$ cat config.mk
export PLATFORM = ihp-sg13g2
export DESIGN_NAME = sipo_rx_ctrl
export DESIGN_NICKNAME = d
export VERILOG_FILES = /design/src/rtl/sipo_rx_pkg.sv /design/src/rtl/sipo_shift_reg.sv /design/src/rtl/sipo_rx_ctrl.sv
export SDC_FILE = /design/constraint.sdc
export NUM_CORES = 1
export LEC_CHECK = 0
export BUFFER_PORTS_ARGS = -buffer_cell sg13g2_buf_2
export CAP_MARGIN = 25
export CORE_MARGIN = 18
export CORE_UTILIZATION = 30
export DETAILED_ROUTE_END_ITERATION = 6
export GPL_ROUTABILITY_DRIVEN = 1
export PLACE_DENSITY = 0.45
export SYNTH_ARGS = -nofsm -noshare
export SYNTH_HDL_FRONTEND = slang
export SYNTH_SLANG_ARGS = --single-unit
export TNS_END_PERCENT = 1
$ cat constraint.sdc
create_clock -name clk -period 2.98 [get_ports clk]
set_input_delay 0.298 -clock clk [delete_from_list [all_inputs] [get_ports clk]]
set_output_delay 0.298 -clock clk [all_outputs]
set_load 0.02 [all_outputs]
$ cat src/rtl/sipo_rx_pkg.sv
// Shared types and width helpers for the framed serial receive controller.
package sipo_rx_pkg;

  typedef enum logic [1:0] {
    IDLE  = 2'd0,
    START = 2'd1,
    DATA  = 2'd2,
    STOP  = 2'd3
  } rx_state_t;

  // Divider width: enough bits to count one full serial bit period.
  function automatic int div_width(input int div);
    return (div < 2) ? 1 : $clog2(div);
  endfunction

  // Bit counter width: enough bits to hold 0..N.
  function automatic int cnt_width(input int n);
    return $clog2(n + 1);
  endfunction

  // Offset from the start-bit edge to the middle of the bit.
  function automatic int half_bit(input int div);
    return div / 2;
  endfunction

endpackage

$ cat src/rtl/sipo_shift_reg.sv
// Serial-in/parallel-out shift datapath; bit order chosen at elaboration.
module sipo_shift_reg #(
  parameter int N         = 8,
  parameter bit LSB_FIRST = 1'b1
) (
  input  logic         clk,
  input  logic         rst,
  input  logic         shift_en,
  input  logic         din,
  output logic [N-1:0] q
);

  // Shift one bit in per enable; after N shifts the first bit sits at the chosen end.
  always_ff @(posedge clk or posedge rst) begin
    if (rst) begin
      q <= '0;
    end else if (shift_en) begin
      if (LSB_FIRST) q <= {din, q[N-1:1]};
      else           q <= {q[N-2:0], din};
    end
  end

endmodule

$ cat src/rtl/sipo_rx_ctrl.sv
// Receive controller: start detect, mid-bit sampling, stop check and a one-entry output buffer.
module sipo_rx_ctrl
  import sipo_rx_pkg::*;
#(
  parameter int N         = 8,
  parameter int DIV       = 4,
  parameter bit LSB_FIRST = 1'b1
) (
  input  logic         clk,
  input  logic         rst,
  input  logic         en,
  input  logic         sin,
  output logic [N-1:0] word_o,
  output logic         valid_o,
  input  logic         ready_i,
  output logic         busy_o,
  output logic         ovf_o,
  output logic         ferr_o
);

  localparam int DW       = div_width(DIV);
  localparam int CW       = cnt_width(N);
  localparam int HALF_BIT = half_bit(DIV);

  localparam logic [DW-1:0] DIV_LAST  = DW'(DIV - 1);
  localparam logic [DW-1:0] HALF_LAST = DW'(HALF_BIT - 1);
  localparam logic [CW-1:0] CNT_LAST  = CW'(N - 1);

  rx_state_t     state, state_n;
  logic [DW-1:0] div_q, div_n;
  logic [CW-1:0] cnt_q, cnt_n;
  logic          shift_en;
  logic          stop_ok, stop_bad;
  logic          load_pend, err_pend;
  logic [N-1:0]  shift_q;

  sipo_shift_reg #(
    .N         (N),
    .LSB_FIRST (LSB_FIRST)
  ) u_shift (
    .clk      (clk),
    .rst      (rst),
    .shift_en (shift_en),
    .din      (sin),
    .q        (shift_q)
  );

  assign busy_o = (state != IDLE);

  // State, divider and bit counter registers.
  always_ff @(posedge clk or posedge rst) begin
    if (rst) begin
      state <= IDLE;
      div_q <= '0;
      cnt_q <= '0;
    end else begin
      state <= state_n;
      div_q <= div_n;
      cnt_q <= cnt_n;
    end
  end

  // Frame sequencing: counters only advance or clear as the current state dictates.
  always_comb begin
    state_n  = state;
    div_n    = div_q;
    cnt_n    = cnt_q;
    shift_en = 1'b0;
    stop_ok  = 1'b0;
    stop_bad = 1'b0;
    if (!en) begin
      state_n = IDLE;
      div_n   = '0;
      cnt_n   = '0;
    end else begin
      case (state)
        IDLE: begin
          if (!sin) begin
            state_n = START;
            div_n   = '0;
          end
        end
        START: begin
          if (div_q == HALF_LAST) begin
            div_n = '0;
            if (sin) begin
              state_n = IDLE;
            end else begin
              state_n = DATA;
              cnt_n   = '0;
            end
          end else begin
            div_n = div_q + 1'b1;
          end
        end
        DATA: begin
          if (div_q == DIV_LAST) begin
            shift_en = 1'b1;
            div_n    = '0;
            if (cnt_q == CNT_LAST) state_n = STOP;
            else                   cnt_n   = cnt_q + 1'b1;
          end else begin
            div_n = div_q + 1'b1;
          end
        end
        STOP: begin
          if (div_q == DIV_LAST) begin
            div_n   = '0;
            state_n = IDLE;
            if (sin) stop_ok  = 1'b1;
            else     stop_bad = 1'b1;
          end else begin
            div_n = div_q + 1'b1;
          end
        end
        default: state_n = IDLE;
      endcase
    end
  end

  // Output buffer and flags, one edge behind the stop-bit sample.
  always_ff @(posedge clk or posedge rst) begin
    if (rst) begin
      load_pend <= 1'b0;
      err_pend  <= 1'b0;
      ferr_o    <= 1'b0;
      ovf_o     <= 1'b0;
      valid_o   <= 1'b0;
      word_o    <= '0;
    end else begin
      load_pend <= stop_ok;
      err_pend  <= stop_bad;
      ferr_o    <= err_pend;
      if (load_pend) begin
        if (!valid_o || ready_i) begin
          word_o  <= shift_q;
          valid_o <= 1'b1;
        end else begin
          ovf_o <= 1'b1;
        end
      end else if (valid_o && ready_i) begin
        valid_o <= 1'b0;
      end
    end
  end

endmodule
==> run_results.csv, run 1 <==
group,metric,value,unit
place,place_congestion,0.471,
timing,drv_fanout,0,
clock_network,cts_buffer_depth,2,
yosys,yosysTopAreaCell,"dfrbpq_1",
grt,grt_use_metal3,5.83,%
yosys,synthTopCellsByArea,"dfrbpq_1, mux2_1, inv_1",
clock_network,cts_setup_buffers,0,
drt,num_vias,820,
timing,tns,0,ps
critical_path,critPathMaxFanout,8,
critical_path,worstSetupStartpoint,"state[1]",
power,power,0.000762,W
drt,drt_wl_total,3290,um
clock_network,cts_tree,"done",
min_path,hp-start,"err_pend",
clock_network,root_buffer,"buf_4",
yosys,synth-seq-cells,29,
critical_path,critPathMaxStageDelay,180,ps
yosys,yosysTopAreaCellShare,62.3,%
floorplanning,die_h,123,um
layout,diodes,0,
power,p_clk_share,27.0,%
drt,first_pass_iters,4,
timing,setup_viol,0,
critical_path,slowest_stage,"dfrbpq_1",
floorplanning,ios,17,
floorplanning,taps,0,
drt,vias_per_cell,5.90,
floorplanning,core_area,0.00722,mm2
job,maxCapViolations,0,
critical_path,critPathLaunchType,"flop",
yosys,synthCells,105,
grt,grt_max_degree,9,
grt,track_usage,3.40,%
grt,top_usage_layer,"Metal2",
floorplanning,start_util,31.5,%
power,cellInternalPower,0.000650,W
drt,antenna_left,0,
grt,grt_remaining_overflow,0,
power,cellLeakagePower,298,nW
grt,antenna_found_initial,0,
layout,finalNetCount,143,
critical_path,r2r_start,"div_q[1]",
min_path,hold_class,"flop to flop",
power,swShare,14.7,%
clock_network,path_clk_slew,40,ps
drt,routedWlPerCell,23.6,um
timing,hold_slack,192,ps
critical_path,path_cells,"buf_1, nor2_1, inv_1, buf_2",
timing,worst_slew_pin_slew,306,ps
critical_path,cp.required,2680,ps
clock_network,numCtsBuffers,9,
floorplanning,row_count,22,
layout,syn_to_final_growth,14.0,%
power,seqPwrFrac,69.6,%
clock_network,holdBufCountCts,0,
place,io_buffers,16,
timing,post-route-period-util,39.3,%
clock_network,clock_latency,220,ps
yosys,yosysWarnings,1,
timing,finalHoldViolCount,0,
drt,initialDrtViolationCount,39,
grt,metal4_usage,0,%
timing,drv_slew,0,
power,ir_drop,0.00140,V
timing,rsz0062_at_grt,"no",
timing,fin_skew,3.91,ps
floorplanning,die-area,0.0152,mm2
power,power.density,293,mW/mm2
power,p_comb_share,3.4,%
critical_path,endpoint_kind,"output port",
critical_path,crit_type,"flop to output port",
power,netSwitchingPower,0.000112,W
grt,grt_pass1_vias,897,
grt,use_metal2,8.04,%
yosys,synth_cell_types,26,
yosys,syn-cell-area,0.00228,mm2
floorplanning,die_x,123,um
yosys,avgSynthCellArea,21.7,um2
grt,grt_first_pass_wirelength,5520,um
layout,drive_gt1_share,19.4,%
timing,max_clock_freq,853,MHz
status,status,"finished, final reports clean",
yosys,yosysSeqAreaShare,62.3,%
drt,drcViolationCount,0,
clock_network,cts_max_level,3,
yosys,syn_nets,110,
place,dp_hpwl,2390,um
clock_network,cts_resized,0,
clock_network,cts.sinks,29,
critical_path,worstPathArrival,870,ps
timing,max_slew_margin,87.8,%
timing,period_needed,1170,ps
state kept, by name, indices dropped and copies added, names as in the netlist, 2 cells and up:
signal	count
word_o	8
state	2
cnt_q	4
u_shift.q	8
div_q	2
logic make-up after synthesis:
group           after synthesis  share of synthesized area [%]
flops                        29                           62.3
xor+xnor                      1                          0.637
compound gates               14                           6.53
simple gates                 32                           13.2
buf+inv                      12                           3.66
mux                          17                           13.6
through the flow:
stage	worst slack, ps	util [%]	instance area, um2	std cells
global placement	1740	33.9	2450	127
detailed placement	1710	33.9	2450	127
CTS	1800	36.0	2600	139
floorplan	1970	-	2280	105
finish	1810	36.0	2600	139
global route	1710	36.0	2600	139
synthesized netlist by cell type:
master and n:
a21o_1 2, nand3b_1 2, buf_8 1, nor2_1 5
xor2_1 1, nand2_1 5, a21oi_1 2, nor2_2 1
dfrbpq_1 29, a22oi_1 2, and2_1 2, mux2_1 16
nor4_1 3, nor3_1 3, and3_1 1, nor2b_1 2
nand4_1 1, nand3_1 1, mux2_2 1, and4_1 1
o21ai_1 6, inv_1 11, nand2b_1 3, or3_1 1
a221oi_1 2, or2_1 1
metal layers:
layer   vias to the layer above  wire length (um)
Metal5                        -                 0
Metal1                      458                 -
Metal2                      358              1720
Metal4                        0                14
Metal3                        4              1560
cells in the final DEF (no fill, tap or decap), types with 2 or more instances in the layout:
| cell | count |
|---|---|
| nand3b_1 | 2 |
| dfrbpq_1 | 29 |
| nor2b_1 | 2 |
| buf_1 | 7 |
| a21oi_1 | 2 |
| nand2_1 | 5 |
| nor4_1 | 3 |
| nor3_1 | 3 |
| inv_1 | 14 |
| buf_4 | 9 |
| a21o_1 | 2 |
| nand2b_1 | 3 |
| o21ai_1 | 6 |
| a22oi_1 | 2 |
| mux2_1 | 16 |
| a221oi_1 | 2 |
| nor2_1 | 5 |
| and2_1 | 2 |
| buf_2 | 16 |
layout make-up:
cell class | instances | area, um2
Fill cell | 470 | 4630
Sequential cell | 29 | 1420
Multi-Input combinational cell | 64 | 775
Timing Repair Buffer | 23 | 196
Clock buffer | 9 | 131
Inverter | 11 | 59.9
Clock inverter | 3 | 16.3
power groups by stage:
stage               Combinational (W)  Sequential (W)  Clock [W]
finish                      0.0000261        0.000531   0.000206
global route                0.0000294        0.000531   0.000229
CTS                         0.0000264        0.000531   0.000211
detailed placement          0.0000260        0.000536          0
global placement            0.0000261        0.000536          0
floorplan                   0.0000165        0.000537          0
path summary, 6_finish.rpt:
path / to / slack, ps / cells after the start
worst max register to register: u_shift.q[1] / 1850 / 4
worst min-delay path: ferr_o / 190 / 0
worst max-delay path: busy_o / 1810 / 4
worst min register to register: ferr_o / 190 / 0
max in group asynchronous: u_shift.q[0] / 2120 / 4
min in group asynchronous: state[1] / 400 / 2
worst max-delay path: cells and delay by family, from the launching register on:
family / cells / cell delay [ps]
buffers and inverters: 3 / 300
flip-flops: 1 / 180
AND/OR/NAND/NOR: 1 / 160
Note: power is estimated with default switching activity, not from simulation.
==> run 2: changes to the inputs <==
==> constraint.sdc (replaced) <==
create_clock -name clk -period 1.2 [get_ports clk]
set_input_delay 0.12 -clock clk [delete_from_list [all_inputs] [get_ports clk]]
set_output_delay 0.12 -clock clk [all_outputs]
set_load 0.02 [all_outputs]
==> run 2 against run 1 <==
Net effect: final area up 0.84%; non-clock buffer count up 1; sequential power up 150%; routed wire length up 1.9%; sequential cell count unchanged; clock power rose to 2.5 times the previous value; die area unchanged; cell count up 0.72%; global-route usage about the same.
==> run_results.csv, run 2 (synthesis gave the netlist of run 1 again) <==
group,metric,value,unit
status,status,"finished, final reports clean",
layout,final_common_cell,"dfrbpq_1",
power,swShare,14.9,%
timing,setup_viol,0,
power,ir_drop,0.00157,V
grt,grt_pass1_vias,925,
floorplanning,ios,17,
place,dp_hpwl,2440,um
clock_network,path_clk_slew,40,ps
clock_network,clock_latency,220,ps
floorplanning,row_count,22,
job,maxCapViolations,0,
critical_path,worstPathArrival,1140,ps
grt,grt_first_pass_wirelength,5460,um
min_path,hold_class,"input pin to flop",
critical_path,crit_type,"flop to flop",
timing,max_clock_freq,964,MHz
floorplanning,core_area,0.00722,mm2
min_path,hold_end,"load_pend",
drt,vias_per_cell,6.02,
drt,drt_wl_total,3350,um
timing,hold_slack,91.0,ps
min_path,hp-start,"sin",
power,p_comb_share,3.5,%
drt,wl_metal4,25,um
drt,wl_metal2,1780,um
power,p_clk_share,27.1,%
min_path,hold_depth,3,
timing,finalHoldViolCount,0,
timing,post-route-period-util,86.4,%
critical_path,endpoint_kind,"flop",
timing,drv_slew,0,
floorplanning,start_util,31.5,%
floorplanning,die_h,123,um
power,seqPwrFrac,69.4,%
power,netSwitchingPower,0.000284,W
power,cellLeakagePower,298,nW
timing,drv_fanout,0,
drt,antenna_left,0,
drt,initialDrtViolationCount,39,
floorplanning,taps,0,
critical_path,rr_worst_depth,5,
timing,max_slew_margin,88.0,%
layout,mostFrequentLayoutCells,"dfrbpq_1, mux2_1, buf_2",
critical_path,slowest_stage,"dfrbpq_1",
layout,drive_gt1_share,20.7,%
timing,period_needed,1040,ps
drt,wl_metal3,1550,um
critical_path,critPathMaxFanout,6,
layout,syn_to_final_growth,15.0,%
place,placed_area,0.00247,mm2
drt,routedWlPerCell,23.9,um
layout,diodes,0,
power,power.density,725,mW/mm2
timing,tns,0,ps
grt,antenna_found_initial,0,
timing,fin_skew,4.07,ps
clock_network,cts_buffer_depth,2,
power,cellInternalPower,0.00162,W
clock_network,cts.sinks,29,
clock_network,cts_max_level,3,
drt,first_pass_iters,4,
floorplanning,die_x,123,um
drt,drcViolationCount,0,
critical_path,worst-path-buf-inv,2,
layout,stdcell_area,0.00262,mm2
critical_path,crit_family,"buffers and inverters",
place,place_congestion,0.470,
timing,rsz0062_at_grt,"no",
clock_network,cts_setup_buffers,0,
clock_network,root_buffer,"buf_4",
critical_path,cp.required,1310,ps
critical_path,critPathMaxStageDelay,210,ps
floorplanning,die-area,0.0152,mm2
critical_path,r2r_slack,160,ps
clock_network,holdBufCountCts,0,
critical_path,critPathLaunchType,"flop",
clock_network,cts_resized,0,
power,power,0.00190,W
layout,biggestRegsByFlops,"u_shift.q: 8 flops, word_o: 8 flops, cnt_q: 4 flops",
layout,finalNetCount,144,
clock_network,cts_tree,"done",
grt,grt_max_degree,9,
drt,num_vias,843,
grt,track_usage,3.41,%
critical_path,path_cells,"buf_1, inv_1, nor3_1, a221oi_1, mux2_2",
critical_path,r2r_start,"state[1]",
layout,utilization,36.3,%
clock_network,numCtsBuffers,9,
grt,grt_remaining_overflow,0,
place,io_buffers,16,
critical_path,worstSetupStartpoint,"state[1]",
critical_path,rr_endpoint,"cnt_q[0]",
timing,worst_slew_pin_slew,300,ps
==> run 2: cell types whose count changed in the layout (fill, tap and decap cells not counted), sizes merged <==
cell  delta
buf      +1
==> run 2: final cells by class <==
class | instances | area [um2]
Fill cell | 464 | 4600
Sequential cell | 29 | 1420
Multi-Input combinational cell | 64 | 775
Timing Repair Buffer | 24 | 218
Clock buffer | 9 | 131
Inverter | 11 | 59.9
Clock inverter | 3 | 16.3
==> run 2: power by group through the flow <==
stage          logic (W)  registers, W  clock network [W]
2_1_floorplan  0.0000410       0.00133                  0
3_3_place_gp   0.0000656       0.00133                  0
3_5_place_dp   0.0000665       0.00133                  0
4_1_cts        0.0000676       0.00132           0.000531
5_1_grt        0.0000741       0.00132           0.000574
6_report       0.0000667       0.00132           0.000515
==> run 2: how the worst max path moves through the flow <==
stage | to | slack (ps) | cells past startpoint
after global routing | cnt_q[0] | 70 | 5
after global placement | cnt_q[0] | 160 | 5
after floorplan | u_shift.q[0] | 250 | 4
after CTS | cnt_q[0] | 160 | 5
after detailed placement | cnt_q[0] | 170 | 5
final | cnt_q[0] | 160 | 5
==> run 2: worst min-delay path: stages <==
cell     delay (ps)
buf_2            90
nand2_1          40
nor2_1           30
==> run 2: metal layers <==
layer   global-route usage, %  vias to the layer above  share of wire (%)
Metal1                      -                      462                  -
Metal2                   8.07                      372                 53
Metal3                   5.83                        9                 46
Metal4                      0                        0               0.75
Metal5                      0                        -                  0
==> run 2: per-stage QoR <==
| step | instances | setup WS [ps] |
|---|---|---|
| 2_1_floorplan | 105 | 251 |
| 3_3_place_gp | 128 | 157 |
| 3_5_place_dp | 128 | 169 |
| 4_1_cts | 140 | 165 |
| 5_1_grt | 140 | 69.9 |
| 6_report | 140 | 163 |
==> run 3: changes to the inputs <==
--- a/config.mk
+++ b/config.mk
@@ -12,6 +12,7 @@
 export DETAILED_ROUTE_END_ITERATION = 6
 export GPL_ROUTABILITY_DRIVEN = 1
 export PLACE_DENSITY = 0.45
+export RECOVER_POWER = 50
 export SYNTH_ARGS = -nofsm -noshare
 export SYNTH_HDL_FRONTEND = slang
 export SYNTH_SLANG_ARGS = --single-unit
==> run 3 against run 2 <==
Net effect: sequential power barely moved; clock power barely moved; worst setup slack did not move; clock skew barely moved; worst hold slack barely moved; critical endpoint unchanged; highest routed layer unchanged.
==> run_results.csv, run 3 (synthesis gave the netlist of run 1 again) <==
group,metric,value,unit
grt,antenna_found_initial,0,
power,power.density,728,mW/mm2
job,maxCapViolations,0,
layout,final_common_cell,"dfrbpq_1",
clock_network,clock_latency,220,ps
timing,tns,0,ps
layout,nFillCells,465,
status,status,"finished, final reports clean",
clock_network,cts.sinks,29,
critical_path,endpoint_kind,"flop",
timing,post-route-period-util,86.4,%
grt,grt_remaining_overflow,0,
floorplanning,taps,0,
power,power,0.00190,W
timing,worst_slew_pin_slew,300,ps
power,cellLeakagePower,298,nW
drt,num_vias,844,
drt,initialDrtViolationCount,40,
clock_network,path_clk_slew,40,ps
min_path,hold_class,"input pin to flop",
place,io_buffers,16,
layout,syn_to_final_growth,14.4,%
clock_network,cts_setup_buffers,0,
clock_network,holdBufCountCts,0,
timing,drv_slew,0,
clock_network,cts_max_level,3,
layout,biggestRegsByFlops,"u_shift.q: 8 flops, word_o: 8 flops, cnt_q: 4 flops",
critical_path,critPathLaunchType,"flop",
floorplanning,row_count,22,
grt,grt_pass1_vias,925,
layout,mostFrequentLayoutCells,"dfrbpq_1, mux2_1, inv_1",
drt,drt_wl_total,3360,um
drt,vias_per_cell,6.03,
critical_path,worstPathArrival,1140,ps
drt,routedWlPerCell,24.0,um
grt,grt_first_pass_wirelength,5460,um
floorplanning,die_h,123,um
floorplanning,die_x,123,um
drt,antenna_left,0,
floorplanning,die-area,0.0152,mm2
drt,drcViolationCount,0,
place,dp_hpwl,2440,um
timing,drv_fanout,0,
layout,diodes,0,
timing,hold_slack,91.0,ps
critical_path,critPathMaxFanout,6,
timing,max_slew_margin,88.0,%
floorplanning,core_area,0.00722,mm2
layout,drive_gt1_share,17.9,%
drt,first_pass_iters,4,
timing,finalHoldViolCount,0,
timing,max_clock_freq,964,MHz
layout,finalNetCount,144,
timing,rsz0062_at_grt,"no",
timing,setup_viol,0,
timing,period_needed,1040,ps
clock_network,cts_tree,"done",
critical_path,cp.required,1310,ps
clock_network,numCtsBuffers,9,
power,ir_drop,0.00157,V
place,place_congestion,0.470,
timing,fin_skew,4.07,ps
floorplanning,start_util,31.5,%
floorplanning,ios,17,
critical_path,crit_type,"flop to flop",
grt,track_usage,3.41,%
grt,grt_max_degree,9,
clock_network,cts_resized,0,
clock_network,root_buffer,"buf_4",
clock_network,cts_buffer_depth,2,
-- run 3: final timing paths --
kind,start,endpoint,slack (ps),cells past startpoint
setup / recovery,state[1],cnt_q[0],160,5
max in group asynchronous,rst,word_o[2],570,4
min in group asynchronous,rst,cnt_q[0],220,2
setup reg to reg,state[1],cnt_q[0],160,5
hold / removal,sin,load_pend,90,3
hold reg to reg,err_pend,ferr_o,190,0
-- run 3: power breakdown --
part / total (W) / internal (W) / switching [W]
Combinational: 0.0000656 / 0.0000229 / 0.0000427
Clock: 0.000514 / 0.000281 / 0.000233
Sequential: 0.00132 / 0.00131 / 0.00000733
Total: 0.00190 / 0.00161 / 0.000283
-- run 3: worst max-delay path: stages, from the launching register on --
cell,delay [ps]
dfrbpq_1,210
buf_1,150
inv_1,90
nor3_1,150
a221oi_1,160
mux2_2,160
-- run 3: per-layer routing --
metal / part of all wire, % / wire, um / GRT usage [%]
Metal5: 0 / 0 / 0
Metal4: 0.74 / 25 / 0
Metal3: 46 / 1550 / 5.83
Metal2: 53 / 1780 / 8.07
-- run 3: per-stage QoR --
| step | cells | util [%] | instance area (um2) | setup WS, ps |
|---|---|---|---|---|
| global route | 140 | 36.1 | 2610 | 69.9 |
| detailed placement | 128 | 34.2 | 2470 | 169 |
| floorplan | 105 | - | 2280 | 251 |
| finish | 140 | 36.1 | 2610 | 163 |
| global placement | 128 | 34.2 | 2470 | 157 |
| CTS | 140 | 36.3 | 2620 | 165 |
-- run 3: area by class of cell --
cell class / instances / area, um2 / share of cell area (%)
Inverter: 11 / 59.9 / 2.30
Multi-Input combinational cell: 64 / 775 / 29.7
Sequential cell: 29 / 1420 / 54.5
Timing Repair Buffer: 24 / 205 / 7.86
Clock buffer: 9 / 131 / 5.01
Clock inverter: 3 / 16.3 / 0.626
